$ cat src/rtl/detect_pkg.sv
// Shared constants and fill-state helpers for the serial pattern detector.
package detect_pkg;

    localparam int DEF_WIDTH = 8;
    localparam int DEF_CNT_W = 8;
    localparam logic [15:0] DEFAULT_PAT = 16'h0058;

    // Fill-state boundaries; FILL_FULL tracks the default width, the top scales it to its own WIDTH.
    localparam int FILL_EMPTY = 0;
    localparam int FILL_FULL  = DEF_WIDTH;

    typedef enum logic [1:0] {
        ST_EMPTY,
        ST_FILLING,
        ST_ARMED
    } fill_state_e;

    function automatic fill_state_e fill_state(input int fill, input int width);
        if (fill == FILL_EMPTY)
            return ST_EMPTY;
        else if (fill >= width)
            return ST_ARMED;
        else
            return ST_FILLING;
    endfunction

endpackage

$ cat src/rtl/pattern_shift_reg.sv
// History shift register: newest bit enters bit 0, older bits move toward the MSB.
module pattern_shift_reg #(
    parameter int WIDTH = 8
) (
    input  logic             clk,
    input  logic             rst,
    input  logic             clr,
    input  logic             shift_en,
    input  logic             d,
    output logic [WIDTH-1:0] q
);

    // NOTE: sequential state uses non-blocking assignments so every flop samples pre-edge values.
    always_ff @(posedge clk) begin
        if (rst || clr)
            q <= '0;
        else if (shift_en)
            q <= {q[WIDTH-2:0], d};
    end

endmodule

$ cat src/rtl/pattern_detect.sv
// Parametrised serial pattern detector with runtime-loadable pattern,
// overlapping/non-overlapping modes and a saturating match counter.
module pattern_detect #(
    parameter int               WIDTH       = detect_pkg::DEF_WIDTH,
    parameter int               CNT_W       = detect_pkg::DEF_CNT_W,
    parameter logic [WIDTH-1:0] DEFAULT_PAT = WIDTH'(detect_pkg::DEFAULT_PAT)
) (
    input  logic             clk,
    input  logic             rst,
    input  logic             load,
    input  logic [WIDTH-1:0] pat_in,
    input  logic             overlap,
    input  logic             in_valid,
    input  logic             in,
    output logic             match,
    output logic [CNT_W-1:0] count,
    output logic             armed
);

    import detect_pkg::*;

    localparam int               FW       = $clog2(WIDTH + 1);
    localparam logic [FW-1:0]    FILL_MAX = FW'(WIDTH);
    localparam logic [CNT_W-1:0] CNT_MAX  = '1;

    logic [WIDTH-1:0] pat;
    logic [WIDTH-1:0] hist;
    logic [WIDTH-1:0] hist_n;
    logic [FW-1:0]    fill;
    logic [FW-1:0]    fill_n;
    logic             hit;
    fill_state_e      state;

    pattern_shift_reg #(.WIDTH(WIDTH)) u_hist (
        .clk      (clk),
        .rst      (rst),
        .clr      (load),
        .shift_en (in_valid),
        .d        (in),
        .q        (hist)
    );

    // NOTE: every always_comb output gets a default first so no latch can be inferred.
    always_comb begin
        hist_n = {hist[WIDTH-2:0], in};
        fill_n = fill;
        if (fill != FILL_MAX)
            fill_n = fill + 1'b1;
        hit    = (fill_n == FILL_MAX) && (hist_n == pat);
    end

    always_ff @(posedge clk) begin
        if (rst) begin
            pat   <= DEFAULT_PAT;
            fill  <= FW'(FILL_EMPTY);
            count <= '0;
            match <= 1'b0;
        end else if (load) begin
            pat   <= pat_in;
            fill  <= FW'(FILL_EMPTY);
            match <= 1'b0;
        end else if (in_valid) begin
            match <= hit;
            if (hit && count != CNT_MAX)
                count <= count + 1'b1;
            // Non-overlapping mode restarts the fill so the next match needs WIDTH fresh bits.
            if (hit && !overlap)
                fill <= FW'(FILL_EMPTY);
            else
                fill <= fill_n;
        end else begin
            match <= 1'b0;
        end
    end

    assign state = fill_state(int'(fill), WIDTH);
    assign armed = (state == ST_ARMED);

endmodule

$ cat config.mk
export PLATFORM = ihp-sg13g2
export DESIGN_NAME = pattern_detect
export DESIGN_NICKNAME = d
export VERILOG_FILES = /design/src/rtl/detect_pkg.sv /design/src/rtl/pattern_shift_reg.sv /design/src/rtl/pattern_detect.sv
export SDC_FILE = /design/constraint.sdc
export NUM_CORES = 1
export LEC_CHECK = 0
export BUFFER_PORTS_ARGS = -buffer_cell sg13g2_buf_2
export CORE_MARGIN = 20
export CORE_UTILIZATION = 60
export DETAILED_ROUTE_END_ITERATION = 16
export PLACE_DENSITY = 0.86
export SYNTH_ARGS = -nofsm -noshare
export SYNTH_HDL_FRONTEND = slang
export SYNTH_SLANG_ARGS = --single-unit
$ cat constraint.sdc
create_clock -name clk -period 1.9 [get_ports clk]
set_input_delay 0.285 -clock clk [delete_from_list [all_inputs] [get_ports clk]]
set_output_delay 0.285 -clock clk [all_outputs]
set_load 0.02 [all_outputs]
$ cat ihp-sg13g2_excerpts/config.mk
# From ihp-sg13g2/config.mk (excerpt)
# The design's config.mk overrides what is set with ?=.
export DONT_USE_CELLS += \
sg13g2_lgcp_1 \
sg13g2_sighold \
sg13g2_slgcp_1 \
sg13g2_dfrbp_2
export IO_PLACER_V ?= Metal2
export IO_PLACER_H ?= Metal3
export CORE_MARGIN ?= 17.5
export PLACE_DENSITY ?= 0.65
export MIN_ROUTING_LAYER    ?= Metal2
export MAX_ROUTING_LAYER    ?= Metal5
$ cat ihp-sg13g2_excerpts/tech.lef
# From ihp-sg13g2/lef/sg13g2_tech.lef (excerpt)
LAYER Metal2
  TYPE ROUTING ;
  DIRECTION VERTICAL ;
  PITCH 0.48 ;
  WIDTH 0.20 ;
END Metal2
LAYER Metal3
  TYPE ROUTING ;
  DIRECTION HORIZONTAL ;
  PITCH 0.42 ;
  WIDTH 0.20 ;
END Metal3
LAYER Metal4
  TYPE ROUTING ;
  DIRECTION VERTICAL ;
  PITCH 0.48 ;
  WIDTH 0.20 ;
END Metal4
LAYER Metal5
  TYPE ROUTING ;
  DIRECTION HORIZONTAL ;
  PITCH 0.42 ;
  WIDTH 0.20 ;
END Metal5
# From ihp-sg13g2/lef/sg13g2_stdcell.lef (excerpt)
SITE CoreSite
  CLASS CORE ;
  SIZE 0.48 BY 3.78 ;
END CoreSite
$ cat ihp-sg13g2_excerpts/setRC.tcl
# From ihp-sg13g2/setRC.tcl (excerpt)
# Resistance in kohm and capacitance in pF, per um of wire. Final timing uses extracted values instead.
set_layer_rc -layer Metal2 -resistance 2.53519E-03 -capacitance 1.69121E-04
set_layer_rc -layer Metal3 -resistance 1.54329E-03 -capacitance 1.82832E-04
set_layer_rc -layer Metal4 -resistance 6.31424E-04 -capacitance 1.66454E-04
set_layer_rc -layer Metal5 -resistance 6.84051E-04 -capacitance 8.57431E-05
set_wire_rc -signal -resistance 2.07259E-03 -capacitance 1.73072E-04
set_wire_rc -clock -resistance 2.48603E-03 -capacitance 1.44812E-04
$ cat ihp-sg13g2_excerpts/cells.lib
/* Parts of the Liberty data used for synthesis and timing (excerpt, values as in the source). It
   holds, for a selection of cell families, the type with the most total area after synthesis (run
   1). Some cells of the worst setup path after layout (run 1) are included. Some of that path's
   arcs have their delay table, with only the index points near the path's slews and loads. Where
   several tables fit an arc's edges, the slowest sets its delay; tables that set no delay on this
   path are left out. Everything else is left out. */
/* ihp-sg13g2/lib/sg13g2_stdcell_typ_1p20V_25C.lib */
library (sg13g2_stdcell_typ_1p20V_25C) {
  delay_model : table_lookup;
  capacitive_load_unit (1,pf);
  leakage_power_unit : "1pW";
  time_unit : "1ns";
  voltage_unit : "1V";
  input_threshold_pct_fall : 50;
  input_threshold_pct_rise : 50;
  nom_temperature : 25;
  nom_voltage : 1.2;
  output_threshold_pct_fall : 50;
  output_threshold_pct_rise : 50;
  slew_lower_threshold_pct_fall : 20;
  slew_lower_threshold_pct_rise : 20;
  slew_upper_threshold_pct_fall : 80;
  slew_upper_threshold_pct_rise : 80;
  operating_conditions (sg13g2_stdcell_typ_1p20V_25C) {
    process : 1;
    temperature : 25;
    voltage : 1.2;
  }
  lu_table_template (TIMING_DELAY_7x7ds1) {
    variable_1 : input_net_transition;
    variable_2 : total_output_net_capacitance;
  }
  cell (sg13g2_a21oi_1) {
    area : 9.072;
    cell_leakage_power : 114.477;
    pin (Y) {
      direction : "output";
      function : "!((A1*A2)+B1)";
      max_capacitance : 0.3;
    }
    pin (A1) {
      direction : "input";
      capacitance : 0.00301392;
    }
    pin (A2) {
      direction : "input";
      capacitance : 0.00304949;
    }
    pin (B1) {
      direction : "input";
      capacitance : 0.00287829;
    }
  }
  cell (sg13g2_dfrbpq_1) {
    area : 48.9888;
    cell_leakage_power : 510.516;
    pin (Q) {
      direction : "output";
      function : "IQ";
      max_capacitance : 0.3;
      timing () {
        related_pin : "CLK";
        timing_sense : non_unate;
        timing_type : rising_edge;
        cell_rise (TIMING_DELAY_7x7ds1) {
          index_1 ("0.0186, 0.0966, 0.174");
          index_2 ("0.001, 0.0234");
          values ( \
            "0.156312, 0.221556", \
            "0.193883, 0.259702", \
            "0.219552, 0.28525" \
          );
        }
      }
    }
    pin (CLK) {
      direction : "input";
      capacitance : 0.00276968;
    }
    pin (D) {
      direction : "input";
      capacitance : 0.00141962;
    }
    pin (RESET_B) {
      direction : "input";
      capacitance : 0.00508666;
    }
    ff (IQ,IQN) {
      clear : "RESET_B'";
      clocked_on : "CLK";
      next_state : "D";
    }
  }
  cell (sg13g2_mux2_1) {
    area : 18.144;
    cell_leakage_power : 246.339;
    pin (X) {
      direction : "output";
      function : "(!S*A0)+(S*A1)";
      max_capacitance : 0.3;
    }
    pin (A0) {
      direction : "input";
      capacitance : 0.00278055;
    }
    pin (A1) {
      direction : "input";
      capacitance : 0.00288461;
    }
    pin (S) {
      direction : "input";
      capacitance : 0.00505031;
    }
  }
  cell (sg13g2_nand2b_1) {
    area : 9.072;
    cell_leakage_power : 128.618;
    pin (Y) {
      direction : "output";
      function : "!(!A_N*B)";
      max_capacitance : 0.3;
    }
    pin (A_N) {
      direction : "input";
      capacitance : 0.00224218;
    }
    pin (B) {
      direction : "input";
      capacitance : 0.00302537;
    }
  }
  cell (sg13g2_nor4_2) {
    area : 21.7728;
    pin (Y) {
      direction : "output";
      function : "!(A+B+C+D)";
      max_capacitance : 0.6;
      timing () {
        related_pin : "B";
        timing_sense : negative_unate;
        timing_type : combinational;
        cell_rise (TIMING_DELAY_7x7ds1) {
          index_1 ("0.0186, 0.0966");
          index_2 ("0.001, 0.0468");
          values ( \
            "0.106402, 0.381209", \
            "0.131772, 0.407908" \
          );
        }
      }
    }
    pin (A) {
      direction : "input";
      capacitance : 0.00575888;
    }
    pin (B) {
      direction : "input";
      capacitance : 0.00571716;
    }
    pin (C) {
      direction : "input";
      capacitance : 0.00567206;
    }
    pin (D) {
      direction : "input";
      capacitance : 0.00553397;
    }
  }
  cell (sg13g2_or3_1) {
    area : 12.7008;
    pin (X) {
      direction : "output";
      function : "(A+B+C)";
      max_capacitance : 0.3;
      timing () {
        related_pin : "B";
        timing_sense : positive_unate;
        timing_type : combinational;
        cell_fall (TIMING_DELAY_7x7ds1) {
          index_1 ("0.174, 0.3294");
          index_2 ("0.001, 0.0234, 0.039");
          values ( \
            "0.177169, 0.254006, 0.292505", \
            "0.209146, 0.28931, 0.328312" \
          );
        }
      }
    }
    pin (A) {
      direction : "input";
      capacitance : 0.00259423;
    }
    pin (B) {
      direction : "input";
      capacitance : 0.00252763;
    }
    pin (C) {
      direction : "input";
      capacitance : 0.00240308;
    }
  }
  cell (sg13g2_xnor2_1) {
    area : 14.5152;
    cell_leakage_power : 194.767;
    pin (Y) {
      direction : "output";
      function : "!(A^B)";
      max_capacitance : 0.3;
      timing () {
        related_pin : "A";
        timing_sense : positive_unate;
        timing_type : combinational;
        when : "B";
        cell_rise (TIMING_DELAY_7x7ds1) {
          index_1 ("0.0186, 0.0966");
          index_2 ("0.001, 0.0234");
          values ( \
            "0.0729248, 0.140903", \
            "0.10391, 0.172873" \
          );
        }
      }
    }
    pin (A) {
      direction : "input";
      capacitance : 0.00562179;
    }
    pin (B) {
      direction : "input";
      capacitance : 0.00508831;
    }
  }
}
== Cells and area after synthesis (run 1), for the excerpt's cell types ==
{| class="wikitable"
|+ Cells by type
! cell type !! count !! area of all instances (um^2)
|-
| dfrbpq_1 || 28 || 1,371.7
|-
| a21oi_1 || 18 || 163.3
|-
| nand2b_1 || 15 || 136.1
|-
| xnor2_1 || 9 || 130.6
|-
| mux2_1 || 6 || 108.9
|-
| or3_1 || 2 || 25.4
|-
| nor4_2 || 1 || 21.8
|-
| other types (19) || 80 || 720.3
|-
| all cells || 159 || 2,678.1
|}

== Worst setup path after layout (run 1), arc by arc ==
With extracted wires. A load is pins plus wire; the timer also models wire resistance, so a delay can differ from the table's value at that load.

* Path kind: register -> register
* Clock arrival at the launching flip-flop: 0.2053 ns

{| class="wikitable"
|+ Arcs
! cell type !! timing arc !! transitions !! wire delay to the input (ns) !! input transition (ns) !! fanout !! load capacitance (pF) !! arc delay (ns) !! output arrival (ns)
|-
| dfrbpq_1 || CLK->Q || rise->rise || 0.0000 || 0.0738 || 3 || 0.0187 || 0.2346 || 0.4399
|-
| xnor2_1 || A->Y || rise->rise || 0.0002 || 0.0836 || 1 || 0.0038 || 0.1072 || 0.5473
|-
| nand4_1 || C->Y || rise->fall || 0.0000 || 0.0653 || 4 || 0.0220 || 0.2634 || 0.8107
|-
| or3_1 || B->X || fall->fall || 0.0003 || 0.2666 || 3 || 0.0179 || 0.2556 || 1.0666
|-
| nor4_2 || B->Y || fall->rise || 0.0001 || 0.0841 || 1 || 0.0080 || 0.1698 || 1.2365
|-
| mux2_1 || S->X || rise->fall || 0.0001 || 0.1516 || 1 || 0.0021 || 0.1902 || 1.4268
|}

* Arrival: 1.4268 ns
* Required time: 1.9989 ns
* Path slack: 0.5721 ns

==> flow_summary.toml, run 1 <==
[run_status]
status = "finished clean"

[setup_path]
max_stage_delay_ns = 0.26
critPathKind = "reg2reg"
r2r_slack_ns = 0.57
reg2reg_from = "u_hist.q[1]"
path_cells = "xnor2_1, nand4_1, or3_1, nor4_2, mux2_1"
slowest_stage = "nand4_1"
rr_worst_depth = 5
crit_path_end_kind = "flop"
crit_required_ns = 2.00
r2r_end = "count[3]"
cp-start-kind = "flop"
crit_start = "u_hist.q[1]"
cp.arrival_ns = 1.43
worstPathMaxFanout = 4

[power]
power_density_mw_per_mm2 = 326
p_total_mw = 1.02
p_leak_nw = 70.1
ir_drop_mv = 4.77

[sta]
setup_viol = 0
grt_setup_unrepaired = "no"
drv_fanout = 0
slew_viol_final = 0
holdWs_ns = 0.216
skew_ns = 0.00453
slew_headroom = 0.894
fmax_mhz = 753
hold_viol = 0
tightest_slew_ns = 0.267
fin_crit_ns = 1.33
period_share = 0.699
setup-tns-final_ns = 0

[placement]
portBuffers = 23
dp_hpwl_um = 3660
place_area_mm2 = 0.00309
dp_cells = 210
gp_congestion = 0.508

[floorplanning]
fp.dieH_um = 107
core.rowCount = 16
die_area_mm2 = 0.0114
pin_count = 24
coreArea_mm2 = 0.00401
die_x_um = 107
start_util = 0.668
tap_cells = 0

[clock_tree]
cts_max_level = 2
numCtsBuffers = 5
cts_setup_buffers = 0
clock_latency_ns = 0.21
clock_sinks = 28
cts_tree = "built"
root_buffer = "buf_2"
clk_path_buf_depth = 2
postCtsResizedCells = 0
clk_pin_slew_ns = 0.07
cts_hold_buf = 0

[drt]
postRouteWirelength_um = 4600
vias_per_cell = 5.65
ant_nets = 0
firstDrtPassIters = 4
drt_iter0_drc = 65
drc_errors = 0
dr_total_vias = 1215
wl_per_cell_um = 21.4

[run]
cap_viol_max_count = 0

[synthesis]
ys_warn_count = 1
synth-seq-area-share = 0.512
syn_inst = 159
syn_area_mm2 = 0.00268
ys_types = 26
ys_seq_elements = 28
syn_avg_cell_area_um2 = 16.8

[min_path]
whs_endpoint = "pat[0]"
worstHoldStart = "rst"
worstHoldPathType = "in2reg"
min_path_cells = 2

[layout]
drive_gt1_frac = 0.144
diodes = 0
area_growth_pct = 17.1
fin_area_mm2 = 0.00314
fin_cells = 215
num-fill-cells = 163
nets = 231

[grt]
grt_pass1_wl_um = 7460
grtUsageTotal = 0.0611
grt_pass1_vias = 1191
grt_max_degree = 9
antenna_found_initial = 0
grt-ovfl-total = 0
[cell usage in the layout, fill, tap and decap left out]
cell type / instances
buf_1: 8
nor3_1: 2
or3_1: 2
o21ai_1: 1
nand3b_1: 1
nor4_1: 3
nor4_2: 1
or2_1: 5
mux2_1: 6
xor2_1: 2
inv_1: 5
xnor2_1: 9
a221oi_1: 3
nand4_1: 5
nor2_1: 10
nand2_1: 16
nand2b_1: 15
and3_1: 3
nor2b_1: 7
tiehi: 28
a21oi_1: 18
nand3_1: 5
and2_1: 1
buf_2: 28
dfrbpq_1: 28
a21o_1: 1
nor3_2: 2
[metal layers]
metal,GRT usage,wire [um],part of all wire,vias up
Metal5,0,0,0,-
Metal4,0,98,0.021,0
Metal3,0.0927,1980,0.43,28
Metal2,0.160,2520,0.55,539
Metal1,-,-,-,648
[worst max path at each step]
| stage | end | slack, ns | cells past startpoint |
|---|---|---|---|
| final | count[3] | 0.57 | 5 |
| after global placement | count[3] | 0.52 | 6 |
| after CTS | count[3] | 0.58 | 5 |
| after floorplan | count[3] | 0.66 | 5 |
| after detailed placement | count[3] | 0.46 | 6 |
| after global routing | count[5] | 0.47 | 5 |
[cell type report]
| cell class | count | area, um2 | share of cell area |
|---|---|---|---|
| clock buffer | 5 | 45.4 | 0.0145 |
| multi-input combinational | 118 | 1220 | 0.389 |
| tie | 28 | 203 | 0.0648 |
| sequential | 28 | 1370 | 0.438 |
| timing repair buffer | 31 | 267 | 0.0851 |
| inverter | 5 | 27.2 | 0.00868 |
[registers in the layout, indices dropped and copies added, names as in the netlist]
register	cells
count	8
pat	8
u_hist.q	7
fill	4
match	1
[Yosys cell counts]
library cell  count  area [um2]
nor2b_1           7        63.5
o21ai_1           1        9.07
a21oi_1          18         163
and3_1            3        38.1
a221oi_1          3        43.5
a21o_1            1        12.7
nand3_1           5        45.4
xor2_1            2        29.0
or2_1             5        45.4
nor3_1            2        18.1
inv_1             5        27.2
and2_1            1        9.07
nor4_1            3        32.7
nand2b_1         15         136
nor2_1           10        72.6
nor3_2            2        32.7
nand2_1          16         116
xnor2_1           9         131
mux2_1            6         109
nand3b_1          1        12.7
buf_1             7        50.8
nand4_1           5        54.4
or3_1             2        25.4
dfrbpq_1         28        1370
tiehi             1        7.26
nor4_2            1        21.8
[per-stage QoR]
step           utilization  worst slack (ns)
2_1_floorplan            -             0.663
3_3_place_gp         0.771             0.524
3_5_place_dp         0.771             0.459
4_1_cts              0.783             0.580
5_1_grt              0.783             0.474
6_report             0.783             0.572
[worst max-delay path, delay by kind of cell, from the launching register on]
kind,cells,cell delay (ns)
mux,1,0.19
simple gates,3,0.69
xor+xnor,1,0.11
flops,1,0.23
[power by group]
part	switching [mW]	total [mW]	internal, mW
logic	0.0311	0.0574	0.0263
clock network	0.112	0.165	0.0531
registers	0.00544	0.800	0.795
[cell families after synthesis]
logic type,synth area share
buf+inv,0.0291
flops,0.512
compound gates,0.0854
mux,0.0407
xor+xnor,0.0596
other cells,0.00271
simple gates,0.270
Note: power is estimated with default switching activity, not from simulation.
==> run 2: changes to the inputs <==
- ABC_AREA: default -> 1
- CORE_UTILIZATION: 60 -> 51
- PLACE_DENSITY: 0.86 -> 0.78
- clock period: 1.9 -> 1.2 ns (I/O delays scaled with it)
==> flow_summary.toml, run 2 <==
[run_status]
status = "finished clean"

[layout]
fin_area_mm2 = 0.00336
postLayoutCoreUtil = 0.682
nets = 275
diodes = 0
multi_input_area_mm2 = 0.00119
drive_gt1_frac = 0.178
area.sequential_mm2 = 0.00138
num-fill-cells = 258
top_regs = "count (8), pat (8), u_hist.q (7)"
area_growth_pct = 23.4
final_cell_mix = "tiehi, nand2_1, inv_1, buf_2"
layout_commonest_cell = "tiehi"

[clock_tree]
clock_latency_ns = 0.20
clock_sinks = 28
cts_max_level = 2
cts_tree = "built"
root_buffer = "buf_4"
clk_path_buf_depth = 2
clk_pin_slew_ns = 0.05
numCtsBuffers = 5

[synthesis]
synth_simple_gate_area_frac = 0.218
synth-compound-area-share = 0.140
syn_area_mm2 = 0.00273
ys_warn_count = 1
synth-main-ff-cell = "dfrbpq_1"
syn_avg_cell_area_um2 = 14.7
synth_comb_area_leader = "simple AND/OR/NAND/NOR gates"
synth_top_area_cell = "dfrbpq_1"
yosysMostFrequentCell = "dfrbpq_1"
synth_mux_area_frac = 0
yosysTopAreaCellShare = 0.503
yosys-top-cells-count = "dfrbpq_1, nand2_1, inv_1, a21oi_1, nor2_1"
ys_seq_elements = 28
syn_inst = 186
synth_xor_area_frac = 0.0692
synth-seq-area-share = 0.503
synthTopCellsByArea = "dfrbpq_1, a21oi_1, nand2_1"
ys_types = 20

[min_path]
worstHoldStart = "rst"
worstHoldPathType = "in2reg"

[floorplanning]
die_x_um = 113
pin_count = 24
core.rowCount = 18
tap_cells = 0
coreArea_mm2 = 0.00493
start_util = 0.553
die_area_mm2 = 0.0128
fp.dieH_um = 113

[grt]
grt_pass1_vias = 1257
grt_max_degree = 9
antenna_found_initial = 0
grtUsageTotal = 0.0494
grt-ovfl-total = 0
grt_pass1_wl_um = 7080

[setup_path]
critPathKind = "reg2reg"
crit_start = "fill[1]"
cp-start-kind = "flop"
worstPathMaxFanout = 7
crit_required_ns = 1.27
reg2reg_from = "fill[1]"
cp.arrival_ns = 1.23
crit_path_end_kind = "flop"

[placement]
place_area_mm2 = 0.00316
dp_hpwl_um = 3490
gp_congestion = 0.515
portBuffers = 23
dp_slack_ns = 0.0112

[drt]
drt_iter0_drc = 52
vias_per_cell = 4.96
routed.top_layer = "Metal4"
firstDrtPassIters = 4
metal3_length_um = 1920
wl_per_cell_um = 17.5
drc_errors = 0
ant_nets = 0
dr_total_vias = 1284
wl_metal2_um = 2550
postRouteWirelength_um = 4530
route.metal4.wl_um = 65

[power]
power_density_mw_per_mm2 = 523
p_total_mw = 1.76
ir_drop_mv = 3.11
p_leak_nw = 111

[run]
cap_viol_max_count = 0

[sta]
slew_headroom = 0.927
drv_fanout = 0
tightest_slew_ns = 0.183
grt_setup_unrepaired = "yes"
setup_slack_ns = 0.0434
setup_viol = 0
skew_ns = 0.00499
fmax_mhz = 865
hold_viol = 0
period_share = 0.964
fin_crit_ns = 1.16
setup-tns-final_ns = 0
slew_viol_final = 0
## run 2: cell count changes in the layout (fill, tap and decap cells not counted), moves of 8 or more
| cell | previous run | this run |
|---|---|---|
| nor2_1 | 10 | 18 |
| o21ai_1 | 1 | 19 |
| buf_1 | 8 | 21 |
| nand2_1 | 16 | 25 |
| inv_1 | 5 | 24 |
| nand2b_1 | 15 | 3 |
## run 2: kinds of logic (layout without fill, tap and decap cells)
kind of cell	Yosys count	after routing
flip-flops	28	28
XOR/XNOR	13	13
AO/OA/AOI/OAI	42	42
other	1	28
buffers and inverters	29	75
AND/OR/NAND/NOR	73	73
## run 2: stage by stage
step	hold slack, ns	cells
after floorplan	0.233	213
after global placement	0.298	242
after detailed placement	0.300	242
after CTS	0.141	247
after global routing	0.142	259
final	0.148	259
## run 2: path summary, 6_finish.rpt
kind,to,slack [ns],depth (start not counted)
max reg2reg,count[7],0.04,7
min,count[7],0.15,2
max,count[7],0.04,7
min reg2reg,pat[4],0.31,2
## run 2: layout make-up
class	count	share of cell area
timing repair buffer	46	0.114
multi-input combinational	128	0.354
sequential	28	0.410
inverter	24	0.0388
clock buffer	5	0.0216
tie	28	0.0604
## run 2: critical path, cell delays in order (launching register included)
cell	delay (ns)
dfrbpq_2	0.23
xnor2_1	0.17
nand3_1	0.12
nor2_2	0.08
nand2_2	0.06
nor2b_2	0.13
nand3_1	0.14
a21oi_1	0.10
## run 2: timing repair
item / CTS / global route
gates cloned: 0 / 0
setup endpoints to repair: 4 / 8
setup buffers: 0 / 12
hold buffers: 0 / 0
pin swaps: 0 / 11
gates resized for setup: 2 / 11
## run 2: report_power, final
part	switching (mW)	internal (mW)	total, mW
Clock	0.186	0.154	0.340
Combinational	0.0693	0.0477	0.117
Sequential	0.0182	1.29	1.30
Total	0.273	1.49	1.76
## run 2: metal layers
layer	GRT usage	vias up
Metal1	-	735
Metal2	0.132	534
Metal3	0.0730	15
Metal4	0.00115	0
Metal5	0	-
==> run 3: changes to the inputs <==
- CORE_UTILIZATION: 51 -> 61
- PLACE_DENSITY: 0.78 -> 0.87
- clock period: 1.2 -> 1.49 ns (I/O delays scaled with it)
==> flow_summary.toml, run 3 (synthesis gave the netlist of run 2 again) <==
[setup_path]
critPathKind = "reg2reg"
cp.arrival_ns = 1.47
reg2reg_from = "count[0]"
critPathMostFrequentCell = "nand2_1"
path_cells = "nand3_1, nor3_2, nand4_1, buf_4, nor2b_1, nand2_1, nand2_1, nor2_1"
slowest_stage = "dfrbpq_1"
path_buf_inv = 1
r2r_slack_ns = 0.1
r2r_end = "count[2]"
max_stage_delay_ns = 0.26
worstPathMaxFanout = 6
cp-start-kind = "flop"
rr_worst_depth = 8
crit_path_end_kind = "flop"
crit_required_ns = 1.57
cpLargestDelayFamily = "simple AND/OR/NAND/NOR gates"

[min_path]
worstHoldPathType = "in2reg"
whs_endpoint = "pat[7]"
worstHoldStart = "pat_in[7]"
min_path_cells = 3

[sta]
setup-tns-final_ns = 0
tightest_slew_ns = 0.200
slew_headroom = 0.920
slew_viol_final = 0
fmax_mhz = 719
setup_viol = 0
drv_fanout = 0
fin_crit_ns = 1.39
period_share = 0.934
skew_ns = 0.00522
hold_viol = 0

[floorplanning]
core.rowCount = 16
pin_count = 24
die_area_mm2 = 0.0114
die_x_um = 107
fp.dieH_um = 107
tap_cells = 0
coreArea_mm2 = 0.00401
start_util = 0.680

[layout]
area.sequential_mm2 = 0.00137
final_cell_mix = "buf_2, dfrbpq_1, tiehi, nand2_1, inv_1"
fin_area_mm2 = 0.00320
top_regs = "count (8), pat (8), u_hist.q (7)"
nets = 261
multi_input_area_mm2 = 0.00116
diodes = 0
drive_gt1_frac = 0.135
num-fill-cells = 188
area_growth_pct = 17.2

[drt]
postRouteWirelength_um = 5030
vias_per_cell = 5.67
drc_errors = 0
dr_total_vias = 1389
wl_per_cell_um = 20.5
ant_nets = 0
drt_iter0_drc = 95
firstDrtPassIters = 4

[clock_tree]
clock_sinks = 28
numCtsBuffers = 5
cts_setup_buffers = 0
clk_path_buf_depth = 2
postCtsResizedCells = 0
clock_latency_ns = 0.20
root_buffer = "buf_2"
clk_pin_slew_ns = 0.08
cts_hold_buf = 0
cts_max_level = 2
cts_tree = "built"

[placement]
place_area_mm2 = 0.00313
gp_congestion = 0.519
portBuffers = 23
dp_hpwl_um = 4000

[power]
ir_drop_mv = 4.97
p_total_mw = 1.35
power_density_mw_per_mm2 = 421
p_leak_nw = 62.7

[run]
cap_viol_max_count = 0

[grt]
grt_pass1_wl_um = 8010
grtUsageTotal = 0.0638
grt-ovfl-total = 0
antenna_found_initial = 0
grt_max_degree = 9
grt_pass1_vias = 1311

[run_status]
status = "finished clean"
-- run 3: worst reg2reg max path: stages, from the launching register on --
cell,delay [ns]
dfrbpq_1,0.26
nand3_1,0.22
nor3_2,0.19
nand4_1,0.18
buf_4,0.12
nor2b_1,0.11
nand2_1,0.06
nand2_1,0.06
nor2_1,0.06
-- run 3: stage by stage --
step                cells   util  worst slack, ns  hold WS (ns)
finish                245  0.798           0.0990         0.184
global route          245  0.798          -0.0541         0.155
CTS                   243  0.792           0.0467         0.172
detailed placement    238  0.781           0.0814         0.298
global placement      238  0.781            0.312         0.295
floorplan             213      -            0.320         0.276
-- run 3: power breakdown --
part	switching (mW)	internal, mW	total [mW]
sequential	0.0149	1.02	1.04
clock	0.147	0.0679	0.215
combinational	0.0555	0.0354	0.0909
-- run 3: per-layer routing --
| metal | track usage | vias to the layer above | wire (um) |
|---|---|---|---|
| Metal5 | 0 | - | 31 |
| Metal4 | 0 | 3 | 310 |
| Metal3 | 0.0914 | 56 | 1950 |
| Metal2 | 0.175 | 619 | 2740 |
| Metal1 | - | 711 | - |
-- run 3: how the worst max path moves through the flow --
stage,endpoint,start,depth (start not counted),slack [ns]
floorplan,count[0],count[0],7,0.32
global placement,count[4],in,10,0.31
detailed placement,count[1],count[0],7,0.08
CTS,count[1],count[0],7,0.05
global route,count[2],count[0],8,-0.05
finish,count[2],count[0],8,0.1
-- run 3: cell type report --
| cell class | count | area share |
|---|---|---|
| clock buffer | 5 | 0.0142 |
| inverter | 24 | 0.0409 |
| multi-input combinational | 128 | 0.364 |
| sequential | 28 | 0.429 |
| tie | 28 | 0.0636 |
| timing repair buffer | 32 | 0.0880 |
